### src/rtl/hazard_ctrl.sv
// Hazard and stall controller for the 5-stage miniRV pipeline: load-use interlock,
// EX redirect flush, data-memory wait freeze, plus saturating stall/flush counters.
module hazard_ctrl #(
  parameter logic [2:0] RF_WSEL_LOAD = 3'b010,
  parameter int         CNT_W        = 32
) (
  input  logic             clk,
  input  logic             rst,
  input  logic [4:0]       id_rs1,
  input  logic [4:0]       id_rs2,
  input  logic             id_re1,
  input  logic             id_re2,
  input  logic [4:0]       ex_wR,
  input  logic             ex_rf_we,
  input  logic [2:0]       ex_rf_wsel,
  input  logic             ex_redirect,
  input  logic             mem_req,
  input  logic             mem_ready,
  output logic             pipline_stop,
  output logic [3:0]       pipline_stop_info,
  output logic             hold_all,
  output logic [CNT_W-1:0] stall_cnt,
  output logic [CNT_W-1:0] flush_cnt,
  output logic [1:0]       fsm_state
);

  typedef enum logic [1:0] {
    RUN        = 2'd0,
    LOAD_STALL = 2'd1,
    MEM_WAIT   = 2'd2
  } state_t;

  localparam logic [CNT_W-1:0] CNT_ONE = {{(CNT_W-1){1'b0}}, 1'b1};
  localparam logic [CNT_W-1:0] CNT_MAX = {CNT_W{1'b1}};

  localparam logic [3:0] INFO_MEM   = 4'b0011;
  localparam logic [3:0] INFO_FLUSH = 4'b1100;
  localparam logic [3:0] INFO_LOAD  = 4'b0111;

  state_t state, state_next;

  logic load_in_ex;
  logic rs1_hit;
  logic rs2_hit;
  logic lu;
  logic mw;
  logic lu_stall;
  logic redirect_go;
  logic stall_evt;

  // Memory handshake: mem_req marks a RAM access issued by MEM this cycle and
  // mem_ready marks its completion in the same cycle; req & ~ready is a wait state.
  assign mw = mem_req & ~mem_ready;

  // x0 is hard-wired zero, so a load targeting it never creates a dependency.
  assign load_in_ex = ex_rf_we & (ex_rf_wsel == RF_WSEL_LOAD) & (ex_wR != 5'd0);
  assign rs1_hit    = id_re1 & (id_rs1 == ex_wR);
  assign rs2_hit    = id_re2 & (id_rs2 == ex_wR);
  assign lu         = load_in_ex & (rs1_hit | rs2_hit);

  // A redirect kills the ID instruction, so its load-use match is irrelevant.
  assign lu_stall    = lu & ~ex_redirect & ~mw;
  assign redirect_go = ex_redirect & ~mw;
  assign stall_evt   = mw | lu_stall;

  always_ff @(posedge clk or posedge rst) begin
    if (rst) begin
      state <= RUN;
    end else begin
      state <= state_next;
    end
  end

  always_comb begin
    state_next = state;
    case (state)
      RUN: begin
        if (mw) begin
          state_next = MEM_WAIT;
        end else if (lu & ~ex_redirect) begin
          state_next = LOAD_STALL;
        end else begin
          state_next = RUN;
        end
      end
      LOAD_STALL: begin
        state_next = mw ? MEM_WAIT : RUN;
      end
      MEM_WAIT: begin
        state_next = mw ? MEM_WAIT : RUN;
      end
      default: begin
        state_next = RUN;
      end
    endcase
  end

  // Stop outputs are gated by rst so they drop in the same cycle reset arrives.
  always_comb begin
    pipline_stop_info = 4'b0000;
    hold_all          = 1'b0;
    if (!rst) begin
      if (mw) begin
        pipline_stop_info = INFO_MEM;
        hold_all          = 1'b1;
      end else if (redirect_go) begin
        pipline_stop_info = INFO_FLUSH;
      end else if (lu_stall) begin
        pipline_stop_info = INFO_LOAD;
      end
    end
  end

  assign pipline_stop = (|pipline_stop_info) | hold_all;
  assign fsm_state    = state;

  always_ff @(posedge clk or posedge rst) begin
    if (rst) begin
      stall_cnt <= '0;
      flush_cnt <= '0;
    end else begin
      if (stall_evt && (stall_cnt != CNT_MAX)) begin
        stall_cnt <= stall_cnt + CNT_ONE;
      end
      if (redirect_go && (flush_cnt != CNT_MAX)) begin
        flush_cnt <= flush_cnt + CNT_ONE;
      end
    end
  end

endmodule

### config.mk
export PLATFORM = asap7
export DESIGN_NAME = hazard_ctrl
export DESIGN_NICKNAME = d
export VERILOG_FILES = /design/src/rtl/hazard_ctrl.sv
export SDC_FILE = /design/constraint.sdc
export NUM_CORES = 1
export LEC_CHECK = 0
export BUFFER_PORTS_ARGS = -buffer_cell BUFx2_ASAP7_75t_R
export CORE_AREA = 1.5 1.5 11.1 11.3
export CORNER = WC
export DETAILED_ROUTE_END_ITERATION = 6
export DIE_AREA = 0 0 12.6 12.8
export PLACE_DENSITY_LB_ADDON = 0.08
export SLEW_MARGIN = 10
export SYNTH_ARGS = -nofsm -noshare
export SYNTH_HDL_FRONTEND = slang
export SYNTH_SLANG_ARGS = --single-unit
### constraint.sdc
# times in ps, capacitances in fF
create_clock -name clk -period 1236 [get_ports clk]
set_input_delay 61.8 -clock clk [delete_from_list [all_inputs] [get_ports clk]]
set_output_delay 61.8 -clock clk [all_outputs]
set_load 10 [all_outputs]
== Yosys cells after proc, flatten, opt, wreduce, memory -nomap -nowiden ==
Index checks and enable logic that the tools add are counted.

* Flip-flop bits (word level): 66
* Bits in latches: 0
* RAM bits: 0
* ROM bits: 0
* Input bits: 26
* Memories kept: 0

* Add/subtract/negate cells: 2
* Multipliers: 0
* Div/mod/pow operators: 0
* $lt $le $gt $ge: 0
* Equal/unequal tests: 7
* Shifts and indexed selects: 0
* Muxes and demuxes: 10
* Bitwise logic cells: 15
* Reduce and logical (&&, ||, !) cells: 6

{| class="wikitable"
|+ Operators with widths
! operator !! count
|-
| 32-bit by 1-bit adder with 32-bit output, second input constant || 2
|-
| 32-bit inequality test, second input constant || 2
|-
| 4-bit two-way mux || 3
|-
| 5-bit == test || 2
|-
| 1-bit AND || 9
|-
| 5-bit nonzero test || 1
|-
| 2-bit two-way mux || 2
|-
| 2-bit one-hot mux with 2 select lines || 1
|-
| 4-bit OR reduction || 1
|-
| 3-bit by 2-bit == test with 1-bit output, second input constant || 1
|-
| 1-bit two-way mux || 3
|-
| 3-bit two-way mux || 1
|-
| 1-bit NOT || 3
|-
| 1-bit OR || 3
|-
| 2-bit by 1-bit == test with 1-bit output, second input constant || 1
|-
| 2-bit == test, second input constant || 1
|-
| 1-bit logical AND || 2
|-
| 2-bit logical NOT || 1
|-
| 2-bit OR reduction || 1
|}

== Depth between registers and ports, before layout ==
Gate-level depths: netlist of the first run.

* Word-level depth: 12
* Mapped depth: 8
* Depth with buffers taken out: 6

== Least setup slack after synthesis of the first run ==
OpenSTA, ideal clock, no wires.

* Kind: input port to output port
* From: input rst
* To: output hold_all
* Arrival: 579.0 ps
* Required time: 1,174.2 ps
* Path slack: 595.2 ps
* Stages: 3
* Path buffers: 1
* Cell sequence: BUFx2 -> INVx1 -> AND3x1

* Cells in the longest elaborated chain, start to end: 1

{| class="wikitable"
|+ Ends and longest elaborated chain
! what !! line !! text
|-
| start, declared || 8 || <nowiki>input logic rst,</nowiki>
|-
| 1-bit two-way mux || 102 || <nowiki>if (!rst) begin</nowiki>
|-
| end, declared || 21 || <nowiki>output logic hold_all,</nowiki>
|}

No other way between the ends.

== Worst setup path in the final report of the first run ==
* From: register flush_cnt[6]
* To: register flush_cnt[30]

* Cells in the longest elaborated chain, start to end: 2

{| class="wikitable"
|+ Ends and longest elaborated chain
! what !! line !! text
|-
| start, declared || 23 || <nowiki>output logic [CNT_W-1:0] flush_cnt,</nowiki>
|-
| start signal, assigned || 126 || <nowiki>flush_cnt <= flush_cnt + CNT_ONE;</nowiki>
|-
| branches (longest 2 deep; another with 32-bit by 1-bit adder with 32-bit output) || n/a ||
|}

Several ways; the timed one is not identified.
A chain may end at the register's enable or synchronous reset.

==> results, run 1 <==
- The commonest cells after synthesis are 73 x INVx1, 66 x DFFASRHQNx1, 52 x XNOR2x2.
- Once detail routing completed, the nets flagged for antenna violations numbered 0.
- Routability-driven placement finished with a final weighted congestion of 0.539.
- The fraction of registers with async set or reset after synthesis is 100%.
- The floorplan die area is 161 µm².
- The number of maximum-capacitance violations is 0.
- In the post-route analysis, the smallest setup slack over all paths is 654 ps.
- The headroom to the max-slew limit is 34.1%.
- The slew at the pin closest to its max-slew limit is 211 ps.
- At the worst endpoint, the required time is 1298 ps.
- The number of rows created at floorplan is 35.
- After routing the design area is 65.9 µm².
- The core region is 90.3 µm².
- In this run the static leakage power is 625 nW.
- The length of the first detailed-routing pass in iterations is 3.
- The final max-slew violation count came to 0.
- The share of total power dissipated in sequential elements is 37.6%.
- The critical path starts at flush_cnt[6]$_DFFE_PP0P_.
- Once layout is complete, the cells apart from fillers number 591.
- After detailed routing, the average wire length per cell comes to 1.77 µm.
- In this run the cell area of the synthesized design comes to 53.0 µm².
- The worst setup slack for register-to-register paths is 654 ps.
- For this run the aggregate overflow at the end of global routing stands at 0.
- The count of mapped cells out of synthesis is 353.
- The number of failing setup endpoints in the final timing report is 0.
- After synthesis, the netlist uses 27 different library cells.
- For this run, the total global-route usage over all layers was measured as 8.02%.
- The synthesized area per cell is 0.150 µm².
- Sorting the synthesized cells by area gives the leading types as DFFASRHQNx1 47%, XNOR2x2 16%, OR4x1 7.1%.
- The worst setup path is of the register to register kind.
- The count of boundary I/O pins is 98.
- The count of buffers from port buffering is 97.
- Post-CTS timing repair inserted 0 buffers for setup.
- The number of instances resized during post-cts repair is 0.
- The detailed placer's ending HPWL is 845 µm.
- Setup repair after global routing left no endpoint under its margin.
- For the worst flop-to-flop path, the logic depth is 6.
- The analysis attributes to net switching a power of 63.7 µW.
- The count of state elements after synthesis is 66.
- The most frequently used cell type in the post-synthesis netlist is INVx1.
- The areal power density over the cells is 2200 nW/µm².
- The number of hold violations in the final report is 0.
- The via count of the first global-routing pass is 3,649.
- Along the worst path, the maximum fanout reaches 7.
- The worst setup path is captured at a register.
- Based on the critical path, the design can be clocked at up to 1720 MHz.
- After the first detailed-routing iteration, the DRC count stood at 80.
- The number of buffers inserted during clock tree synthesis is 9.
- The first global-routing pass estimated 1.72 mm of wire.
- The endpoint of the lowest-slack register-to-register path is flush_cnt[30]$_DFFE_PP0P_.
- Following the worst setup path forward leads to its endpoint at flush_cnt[30]$_DFFE_PP0P_.
- In this run, the combinational gates consume 40.5% of the power.
- In this run the worst hold path is classified as primary input to async pin.
- For this design, the sink count on the clock tree is 66.
- The cts-stage hold buffer count is 0.
- The clock passes through at most 2 buffers.
- The final critical path takes up 47.1% of the cycle.
- The total number of nets in the final design is 544.
- TritonCTS built the clock tree.
- The largest total area in the synthesized netlist belongs to DFFASRHQNx1.
- The post-route netlist has 37.4% of its cells at a drive strength greater than 1.
- For the worst-skew pair, the clock arrives at the later sink with an insertion delay of 93 ps.
- The die is 12.8 µm tall.
- The via count is 3,695.
- The clock transition at the registers of the reported paths is 50 ps.
- The flip-flop cell with the highest count after synthesis is DFFASRHQNx1.
- The run finished with clean final reports.
- Relative to the synthesized area, the layout overhead comes to 24.3%.
- For the finished layout, the period the worst path requires is 582 ps.
- The pin count of the biggest net entering global routing is 37.
- The switching share of power is 44.0%.
- In this run, the clock network consumes 21.9% of the power.
- The clock tree skew after final layout is 8.85 ps.
- Of the synthesized area, sequential elements account for 47.2%.
- The count of H-tree levels built during CTS is 3.
- Before CTS, the worst setup slack after placement is 666 ps.
- The count of yosys warnings during synthesis is 1.
- STA puts the critical path data arrival time at 644 ps.
- The internal power consumption is 80.5 µW.
- The startpoint identified for the worst register-to-register timing path is flush_cnt[6]$_DFFE_PP0P_.
- After detailed routing, the number of remaining DRC violations is 0.
- The cell at the root of the clock tree is BUFx2.
- VDD sags by at most 0.00153 V.
- The initial utilization of the core area, before any placement, comes to 58.7%.
- The floorplan step set the die width to 12.6 µm.
- The startpoint type of the worst setup path is a register.
- In the routed layout, each cell is associated on average with a via count of 6.25.
- The number of antenna diodes in the final layout is 0.
- The cell count after placement is 577.
- For this block, the routed nets add up to 1.05 mm of wire.
- The placed instance area is 64.4 µm².
- The portion of synthesized cell area occupied by the leading cell type is 47.2%.
- The setup TNS after final layout is 0 ps.
[stage by stage]
step	power [mW]	hold slack (ps)	util [%]
2_1_floorplan	0.103	81.5	-
3_3_place_gp	0.114	85.5	71.3
3_5_place_dp	0.115	85.2	71.3
4_1_cts	0.146	11.8	72.9
5_1_grt	0.150	10.3	72.9
6_report	0.145	11.3	72.9
[worst min path at each step]
stage,from,depth (start not counted),end,slack (ps)
4_1_cts,rst,2,flush_cnt[4]$_DFFE_PP0P_,12
3_5_place_dp,stall_cnt[31]$_DFFE_PP0P_,1,stall_cnt[31]$_DFFE_PP0P_,85
2_1_floorplan,stall_cnt[31]$_DFFE_PP0P_,1,stall_cnt[31]$_DFFE_PP0P_,81
5_1_grt,rst,2,flush_cnt[4]$_DFFE_PP0P_,10
6_report,rst,2,flush_cnt[14]$_DFFE_PP0P_,11
3_3_place_gp,flush_cnt[31]$_DFFE_PP0P_,1,flush_cnt[31]$_DFFE_PP0P_,85
[power by group through the flow]
stage	combinational [mW]	clock (mW)	sequential, mW
2_1_floorplan	0.0479	0	0.0547
3_3_place_gp	0.0585	0	0.0553
3_5_place_dp	0.0589	0	0.0557
4_1_cts	0.0591	0.0320	0.0545
5_1_grt	0.0609	0.0335	0.0551
6_report	0.0586	0.0317	0.0545
[state kept, by name, indices dropped and copies added (netlist names)]
signal,cells
flush_cnt,32
fsm_state,2
stall_cnt,32
[critical path: stages, from the launching register on]
cell and delay [ps]:
DFFASRHQNx1 126, OR4x1 80, OR4x1 75, AO211x2 51, OR5x1 107, OR5x1 90, XNOR2x1 21
[layout make-up]
type                       instances  area, µm²
clock buffer                      13       1.39
clock inverter                     1     0.0875
fill                             467       24.5
inverter                          73       3.22
multi-input combinational        204       24.1
sequential                        66       25.0
tap                               70       2.04
tie                               66       2.89
timing repair buffer              98       7.14
[cell families (layout without fill, tap and decap cells)]
kind of cell    count (synthesis)  in the layout  share of synthesized area (%)
compound gates                 29             29                           6.71
xor+xnor                       55             55                           16.7
buf+inv                        82            185                           7.29
flops                          66             66                           47.2
other cells                     1             66                         0.0825
simple gates                  120            120                           22.0
[cell usage in the layout (no fill, tap or decap), types with 3 or more instances in the layout]
cell type    Yosys  final
DFFASRHQNx1     66     66
OA21x2           5      5
OR4x1           37     37
OR3x1           25     25
XNOR2x2         52     52
TIEHIx1          1     66
AND2x2          15     15
OAI21x1         13     13
AO21x1           3      3
XNOR2x1          3      3
AND4x1           3      3
OR2x2            8      8
INVx1           73     72
NAND2x1          8      8
NOR2x1           9      9
OR5x1           10     10
BUFx2            8    107
BUFx8            0      3
NOR3x1           3      3
AOI21x1          3      3
[per-layer routing]
metal / vias up / track usage [%] / wire (µm)
M5: 0 / 3.54 / 67
M3: 219 / 17.0 / 537
M6: 0 / 0 / 0
M1: 1411 / - / -
M2: 1996 / 15.9 / 347
M4: 69 / 2.71 / 94
M7: - / 0 / 0
Power figures use the tool's default switching activity.
==> run 2: changes to the inputs <==
--- a/config.mk
+++ b/config.mk
@@ -5,11 +5,12 @@
 export SDC_FILE = /design/constraint.sdc
 export NUM_CORES = 1
 export LEC_CHECK = 0
+export ABC_AREA = 1
 export BUFFER_PORTS_ARGS = -buffer_cell BUFx2_ASAP7_75t_R
-export CORE_AREA = 1.5 1.5 11.1 11.3
+export CORE_AREA = 1.5 1.5 12.8 13
 export CORNER = WC
 export DETAILED_ROUTE_END_ITERATION = 6
-export DIE_AREA = 0 0 12.6 12.8
+export DIE_AREA = 0 0 14.3 14.5
 export PLACE_DENSITY_LB_ADDON = 0.08
 export SLEW_MARGIN = 10
 export SYNTH_ARGS = -nofsm -noshare
==> constraint.sdc (replaced) <==
# times in ps, capacitances in fF
create_clock -name clk -period 595 [get_ports clk]
set_input_delay 29.75 -clock clk [delete_from_list [all_inputs] [get_ports clk]]
set_output_delay 29.75 -clock clk [all_outputs]
set_load 10 [all_outputs]
==> results, run 2 <==
- The detail-routed via count per cell was 6.25 (about the same).
- The leakage power was 888 nW (was 625 nW).
- The cts-stage hold buffer count is 3 (was 0).
- The final max-slew violation count is 0 (unchanged).
- The layout cell share with drive strength beyond 1 is 33.2% (was 37.4%).
- The synthesized area per cell is 0.136 µm² (was 0.150 µm²).
- Area contributors post-synth: DFFASRHQNx1 35%, OAI21x1 10%, XOR2x2 9.7% (was DFFASRHQNx1 47%, XNOR2x2 16%, OR4x1 7.1%).
- The count of unique library cells instantiated by Yosys came to 32 (was 27).
- The cell at the root of the clock tree is BUFx4 (was BUFx2).
- The maximum fanout along the worst path is 14 (was 7).
- The capturing element type of the critical path is a register (unchanged).
- The cell type contributing the most total cell area after synthesis is DFFASRHQNx1 (unchanged).
- The number of failing setup endpoints in the final timing report is 0 (unchanged).
- The area overhead of the layout relative to synthesis is 19.0% (was 24.3%).
- The horizontal extent of the die is 14.3 µm (was 12.6 µm).
- The most frequently used cell type in the post-synthesis netlist is INVx1 (unchanged).
- The count of state elements after synthesis is 66 (unchanged).
- The worst-case setup margin in the final layout is 58.1 ps (was 654 ps).
- The fraction of registers with async set or reset after synthesis was 100% (unchanged).
- The number of instances resized during post-cts repair is 0 (unchanged).
- The worst path arrival time is 604 ps (was 644 ps).
- The reg-to-reg critical path startpoint is stall_cnt[1]$_DFFE_PP0P_ (was flush_cnt[6]$_DFFE_PP0P_).
- The maximum count of clock buffers along a single path came to 2 (unchanged).
- The portion of synthesized cell area occupied by the leading cell type is 35.3% (was 47.2%).
- The post-synthesis sequential area ratio is 35.3% (was 47.2%).
- The required time of the worst setup path came to 662 ps (was 1298 ps).
- The critical path class is register to register (unchanged).
- The buffers inserted during post-CTS setup optimization is 0 (unchanged).
- The final antenna diode count is 0 (unchanged).
- The worst setup slack for register-to-register paths is 58 ps (was 654 ps).
- The number of buffers inserted during clock tree synthesis is 9 (unchanged).
- The post-detailed-route wirelength per cell is 1.78 µm (was 1.77 µm).
- The floorplan die area was 207 µm² (was 161 µm²).
- Status: complete, no violations (unchanged).
- The count of nets left with antenna violations after detail routing came to 0 (unchanged).
- The maximum clock frequency is 1860 MHz (was 1720 MHz).
- The M3 layer wire length in the routed design came to 726 µm (was 537 µm).
- The clock tree skew after final layout is 6.06 ps (was 8.85 ps).
- Top post-synthesis cells by count: 86 x INVx1, 66 x DFFASRHQNx1, 61 x OAI21x1 (was 73 x INVx1, 66 x DFFASRHQNx1, 52 x XNOR2x2).
- The number of maximum-capacitance violations was 0 (unchanged).
- The cell area after technology mapping was 70.8 µm² (was 53.0 µm²).
- The endpoint of the worst setup timing path is stall_cnt[2]$_DFFE_PP0P_ (was flush_cnt[30]$_DFFE_PP0P_).
- The flip-flop cell with the highest count after synthesis is DFFASRHQNx1 (unchanged).
- The total number of nets in the final design is 716 (was 544).
- The number of hold violations in the final report was 0 (unchanged).
- The areal power density over the cells is 5410 nW/µm² (was 2200 nW/µm²).
- The clock transition at the registers of the reported paths came to 34 ps (was 50 ps).
- Commonest cells after routing, fill and taps aside: 105 x BUFx2, 85 x INVx1, 66 x DFFASRHQNx1, 66 x TIEHIx1, 61 x OAI21x1 (was 107 x BUFx2, 72 x INVx1, 66 x DFFASRHQNx1, 66 x TIEHIx1, 52 x XNOR2x2).
- The post-layout total power is 456 µW (was 145 µW).
- The ratio of final minimum period to clock period is 90.2% (was 47.1%).
- The slew at the pin closest to its max-slew limit came to 208 ps (was 211 ps).
- The setup TNS after final layout is 0 ps (unchanged).
- The M2 wire length was 502 µm (was 347 µm).
- The total track usage was 8.30% (was 8.02%).
- The total length of routed M4 wires is 94 µm (unchanged).
- The startpoint type of the worst setup path is a register (unchanged).
- The count of H-tree levels built during CTS came to 3 (unchanged).
- The overall overflow remaining after global route was 0 (unchanged).
- The overall die height is 14.5 µm (was 12.8 µm).
- The endpoint of the lowest-slack register-to-register path is stall_cnt[2]$_DFFE_PP0P_ (was flush_cnt[30]$_DFFE_PP0P_).
- The total wire length after detailed routing is 1.39 mm (was 1.05 mm).
- The via count is 4,868 (was 3,695).
- The number of DRC violations after detailed routing is 0 (unchanged).
- The source of the critical timing path is stall_cnt[1]$_DFFE_PP0P_ (was flush_cnt[6]$_DFFE_PP0P_).
- The starting density of the core is 55.3% (was 58.7%).
- The DRC violation total after the first TritonRoute iteration is 58 (was 80).
- The length of the first detailed-routing pass in iterations is 3 (unchanged).
- The core region area is 128 µm² (was 90.3 µm²).
- The maximum vdd drop is 0.00411 V (was 0.00153 V).
- The clock network latency to the later pin of the worst-skew pair came to 92 ps (was 93 ps).
- The path category of the worst min-delay check is primary input to async pin (unchanged).
- The worst setup slack after placement is 56.1 ps (was 666 ps).
- The count of boundary I/O pins is 98 (unchanged).
- The number of cells traversed by the worst register-to-register path is 9 (was 6).
- The final critical path time including I/O delays and setup is 537 ps (was 582 ps).
- The headroom to the max-slew limit is 34.9% (was 34.1%).
- The count of buffers from port buffering is 97 (unchanged).
- The detailed placer's ending HPWL is 1.08 mm (was 845 µm).
- The number of rows created at floorplan is 42 (was 35).
- Setup repair after global routing missed its margin: no (unchanged).
- The final RePlAce weighted congestion is 0.520 (was 0.539).
- The via count of the first global-routing pass is 4,731 (was 3,649).
- The leading cell type in the layout, fill and taps excluded is BUFx2 (unchanged).
- The TritonCTS clock tree is built (unchanged).
- The pin count of the biggest net entering global routing is 46 (was 37).
- The global-route wire length before repair came to 2.26 mm (was 1.72 mm).
- The count of yosys warnings during synthesis is 1 (unchanged).
- The count of mapped cells out of synthesis came to 520 (was 353).
- The clock sink count is 66 (unchanged).
==> run 2: cell types whose count changed in the layout (fill, tap and decap cells not counted), moves of 12 or more <==
cell / delta
OAI21x1: +48
AND3x1: +31
XOR2x2: +43
NOR2x1: +45
AND2x2: +13
AOI21x1: +12
NAND3x1: +13
INVx1: +13
XNOR2x2: -52
NAND2x1: +26
OR4x1: -34
OR3x1: -20
==> run 2: layout make-up <==
type	count	area (µm²)
clock buffers	14	1.88
clock inverters	2	0.160
fillers	705	43.7
inverters	99	4.62
multi-input cells	340	39.3
flip-flops and latches	66	25.0
well taps	84	2.45
tie cells	66	2.89
repair buffers	108	7.92
==> run 2: how the worst min path moves through the flow <==
stage	startpoint	end	slack [ps]
3_3_place_gp	stall_cnt[31]$_DFFE_PP0P_	stall_cnt[31]$_DFFE_PP0P_	81
4_1_cts	rst	stall_cnt[25]$_DFFE_PP0P_	11
2_1_floorplan	mem_ready	fsm_state[1]$_DFF_PP0_	55
5_1_grt	rst	stall_cnt[25]$_DFFE_PP0P_	6
3_5_place_dp	stall_cnt[31]$_DFFE_PP0P_	stall_cnt[31]$_DFFE_PP0P_	82
6_report	rst	stall_cnt[25]$_DFFE_PP0P_	7
==> run 2: per-layer routing <==
metal  part of all wire, %  vias to the layer above  global-route usage, %
M7                       0                        -                      0
M5                     4.7                        0                   3.03
M4                     6.8                       74                   2.23
M6                       0                        0                      0
M3                      52                      225                   17.9
M1                       -                     1880                      -
M2                      36                     2689                   17.0
==> run 2: where the power goes <==
part / switching [mW] / leakage (nW) / internal, mW / total, mW
clock: 0.0375 / 36.7 / 0.0477 / 0.0852
combinational: 0.160 / 708 / 0.0719 / 0.233
sequential: 0.0260 / 144 / 0.112 / 0.138
total: 0.224 / 888 / 0.231 / 0.456
==> run 2: worst max-delay path: stages, from the launching register on <==
cell and delay [ps]:
DFFASRHQNx1 122, NOR2x2 47, NAND3x2 48, NOR2x2 40, NAND3x2 41, NOR3x2 39, AOI21x1 38, BUFx2 79
AOI21x1 36, NOR2x2 18
==> run 2: logic make-up (layout without fill, tap and decap cells) <==
kind of cell	after synthesis	count (layout)	share of synthesized area, %
AOI/OAI and AO/OA	84	84	13.7
xor gates and xnor gates	51	51	11.7
buffers and inverters	113	223	9.04
DFF	66	66	35.3
other	1	66	0.0618
and+or+nand+nor	205	205	30.1
==> run 2: through the flow <==
stage	cells	hold WS, ps	utilization (%)	area [µm²]
after CTS	779	10.6	65.8	84.3
after global placement	760	81.4	64.1	82.0
final	779	7.35	65.8	84.3
after detailed placement	760	82.3	64.1	82.0
after floorplan	585	54.9	-	73.6
after global routing	779	5.82	65.8	84.3
==> run 3: changes to the inputs <==
--- a/config.mk
+++ b/config.mk
@@ -7,10 +7,12 @@
 export LEC_CHECK = 0
 export ABC_AREA = 1
 export BUFFER_PORTS_ARGS = -buffer_cell BUFx2_ASAP7_75t_R
-export CORE_AREA = 1.5 1.5 12.8 13
+export CELL_PAD_IN_SITES_DETAIL_PLACEMENT = 1
+export CELL_PAD_IN_SITES_GLOBAL_PLACEMENT = 1
+export CORE_AREA = 1.5 1.5 14.2 14.4
 export CORNER = WC
 export DETAILED_ROUTE_END_ITERATION = 6
-export DIE_AREA = 0 0 14.3 14.5
+export DIE_AREA = 0 0 15.7 15.9
 export PLACE_DENSITY_LB_ADDON = 0.08
 export SLEW_MARGIN = 10
 export SYNTH_ARGS = -nofsm -noshare
==> results, run 3 (synthesis gave the netlist of run 2 again) <==
- The startpoint type of the worst setup path was a register (unchanged).
- Status: complete, no violations (unchanged).
- The maximum vdd drop came to 0.00156 V (was 0.00411 V).
- The pin count of the biggest net entering global routing is 38 (was 46).
- The count of boundary I/O pins is 98 (unchanged).
- The clock sink count is 66 (unchanged).
- The count of buffers from port buffering is 97 (unchanged).
- The via count of the first global-routing pass came to 5,009 (was 4,731).
- The required time of the worst setup path is 666 ps (was 662 ps).
- The setup TNS after final layout is 0 ps (unchanged).
- The number of failing setup endpoints in the final timing report came to 0 (unchanged).
- The final RePlAce weighted congestion was 0.552 (was 0.520).
- The maximum count of clock buffers along a single path is 2 (unchanged).
- The areal power density over the cells is 5310 nW/µm² (was 5410 nW/µm²).
- The slew at the pin closest to its max-slew limit came to 230 ps (was 208 ps).
- The count of H-tree levels built during CTS is 3 (unchanged).
- The reg-to-reg critical path startpoint is stall_cnt[1]$_DFFE_PP0P_ (unchanged).
- The headroom to the max-slew limit was 28.0% (was 34.9%).
- The maximum clock frequency is 1890 MHz (was 1860 MHz).
- The capturing element type of the critical path is a register (unchanged).
- The floorplan die area was 250 µm² (was 207 µm²).
- The number of hold violations in the final report is 0 (unchanged).
- The length of the first detailed-routing pass in iterations is 3 (unchanged).
- The worst-case setup margin in the final layout came to 67.0 ps (was 58.1 ps).
- The area overhead of the layout relative to synthesis was 19.1% (was 19.0%).
- The number of maximum-capacitance violations is 0 (unchanged).
- The post-layout total power is 447 µW (was 456 µW).
- The ratio of final minimum period to clock period is 88.7% (was 90.2%).
- The critical path class was register to register (unchanged).
- The layout cell share with drive strength beyond 1 came to 33.3% (was 33.2%).
- Setup repair after global routing missed its margin: no (unchanged).
- The cell at the root of the clock tree is BUFx4 (unchanged).
- The number of instances resized during post-cts repair is 0 (unchanged).
- The worst setup slack for register-to-register paths is 67 ps (was 58 ps).
- The global-route wire length before repair was 2.50 mm (was 2.26 mm).
- The clock transition at the registers of the reported paths came to 38 ps (was 34 ps).
- The worst setup slack after placement is 63.8 ps (was 56.1 ps).
- The final critical path time including I/O delays and setup is 528 ps (was 537 ps).
- The worst path arrival time is 599 ps (was 604 ps).
- The count of nets left with antenna violations after detail routing is 0 (unchanged).
- The clock network latency to the later pin of the worst-skew pair is 94 ps (was 92 ps).
- The detail-routed via count per cell is 6.19 (was 6.25).
- The TritonCTS clock tree is built (unchanged).
- The overall overflow remaining after global route is 0 (unchanged).
- The number of cells traversed by the worst register-to-register path is 9 (unchanged).
- The leading cell type in the layout, fill and taps excluded is BUFx2 (unchanged).
- The total number of nets in the final design is 717 (was 716).
- The total track usage came to 7.81% (was 8.30%).
- Commonest cells after routing, fill and taps aside: 107 x BUFx2, 85 x INVx1, 66 x DFFASRHQNx1, 66 x TIEHIx1, 61 x OAI21x1 (was 105 x BUFx2, 85 x INVx1, 66 x DFFASRHQNx1, 66 x TIEHIx1, 61 x OAI21x1).
- The path category of the worst min-delay check was primary input to async pin (unchanged).
- The number of rows created at floorplan came to 47 (was 42).
- The number of buffers inserted during clock tree synthesis is 9 (unchanged).
- The final antenna diode count was 0 (unchanged).
- The via count came to 4,891 (was 4,868).
- The final max-slew violation count is 0 (unchanged).
- The DRC violation total after the first TritonRoute iteration is 133 (was 58).
- The clock tree skew after final layout came to 6.58 ps (was 6.06 ps).
- The number of DRC violations after detailed routing came to 0 (unchanged).
- The core region area is 160 µm² (was 128 µm²).
- The post-detailed-route wirelength per cell is 1.98 µm (was 1.78 µm).
- The leakage power is 881 nW (was 888 nW).
- The horizontal extent of the die is 15.7 µm (was 14.3 µm).
- The total wire length after detailed routing is 1.56 mm (was 1.39 mm).
- The maximum fanout along the worst path came to 13 (was 14).
- The filler cell count is 1,163 (was 705).
- The starting density of the core came to 44.1% (was 55.3%).
- The detailed placer's ending HPWL is 1.24 mm (was 1.08 mm).
- The endpoint of the lowest-slack register-to-register path is stall_cnt[2]$_DFFE_PP0P_ (unchanged).
- The overall die height is 15.9 µm (was 14.5 µm).
-- run 3: final cells by class --
type | instances | area [µm²] | share of cell area, %
Multi-Input combinational cell | 340 | 39.3 | 46.6
Sequential cell | 66 | 25.0 | 29.7
Timing Repair Buffer | 109 | 7.98 | 9.46
Inverter | 99 | 4.62 | 5.48
Tie cell | 66 | 2.89 | 3.42
Tap cell | 94 | 2.74 | 3.25
Clock buffer | 11 | 1.30 | 1.54
Clock inverter | 5 | 0.437 | 0.519
-- run 3: worst max-delay path by stage --
stage,start,end,slack [ps],cells after the start
after CTS,stall_cnt[1]$_DFFE_PP0P_,stall_cnt[2]$_DFFE_PP0P_,65,9
after detailed placement,stall_cnt[1]$_DFFE_PP0P_,stall_cnt[2]$_DFFE_PP0P_,64,9
after global placement,stall_cnt[1]$_DFFE_PP0P_,stall_cnt[2]$_DFFE_PP0P_,76,9
after floorplan,stall_cnt[10]$_DFFE_PP0P_,stall_cnt[26]$_DFFE_PP0P_,74,8
after global routing,stall_cnt[1]$_DFFE_PP0P_,stall_cnt[11]$_DFFE_PP0P_,42,9
final,stall_cnt[1]$_DFFE_PP0P_,stall_cnt[2]$_DFFE_PP0P_,67,9
-- run 3: what timing repair did --
item	CTS	global route
endpoints found under the setup margin	0	0
endpoints found under the hold margin	33	8
hold buffers	3	1
setup buffers	0	0
-- run 3: stage by stage --
stage          instance area, µm²  utilization (%)  hold slack [ps]  instances
5_1_grt                      84.3             52.6             24.6        790
4_1_cts                      84.2             52.5             1.59        789
2_1_floorplan                73.6                -             54.9        585
6_report                     84.3             52.6             28.1        790
3_5_place_dp                 82.3             51.3             81.6        770
3_3_place_gp                 82.3             51.3             81.2        770
-- run 3: metal layers --
| layer | up-vias | track usage [%] | routed length, µm |
|---|---|---|---|
| M7 | - | 0 | 0 |
| M6 | 0 | 0 | 0 |
| M5 | 0 | 2.68 | 80 |
| M4 | 82 | 2.05 | 86 |
| M3 | 214 | 17.4 | 825 |
| M2 | 2712 | 15.6 | 570 |
| M1 | 1883 | - | - |
-- run 3: report_power, final --
| part | switching (mW) | internal [mW] |
|---|---|---|
| logic | 0.161 | 0.0720 |
| clock network | 0.0412 | 0.0346 |
| registers | 0.0262 | 0.112 |
-- run 3: critical path, stage by stage (launching register included) --
cell,delay [ps]
DFFASRHQNx1,125
NOR2x2,48
NAND3x2,48
NOR2x2,40
NAND3x2,40
NOR3x2,39
AOI21x1,45
BUFx3,66
AOI21x1,32
NOR2x2,17
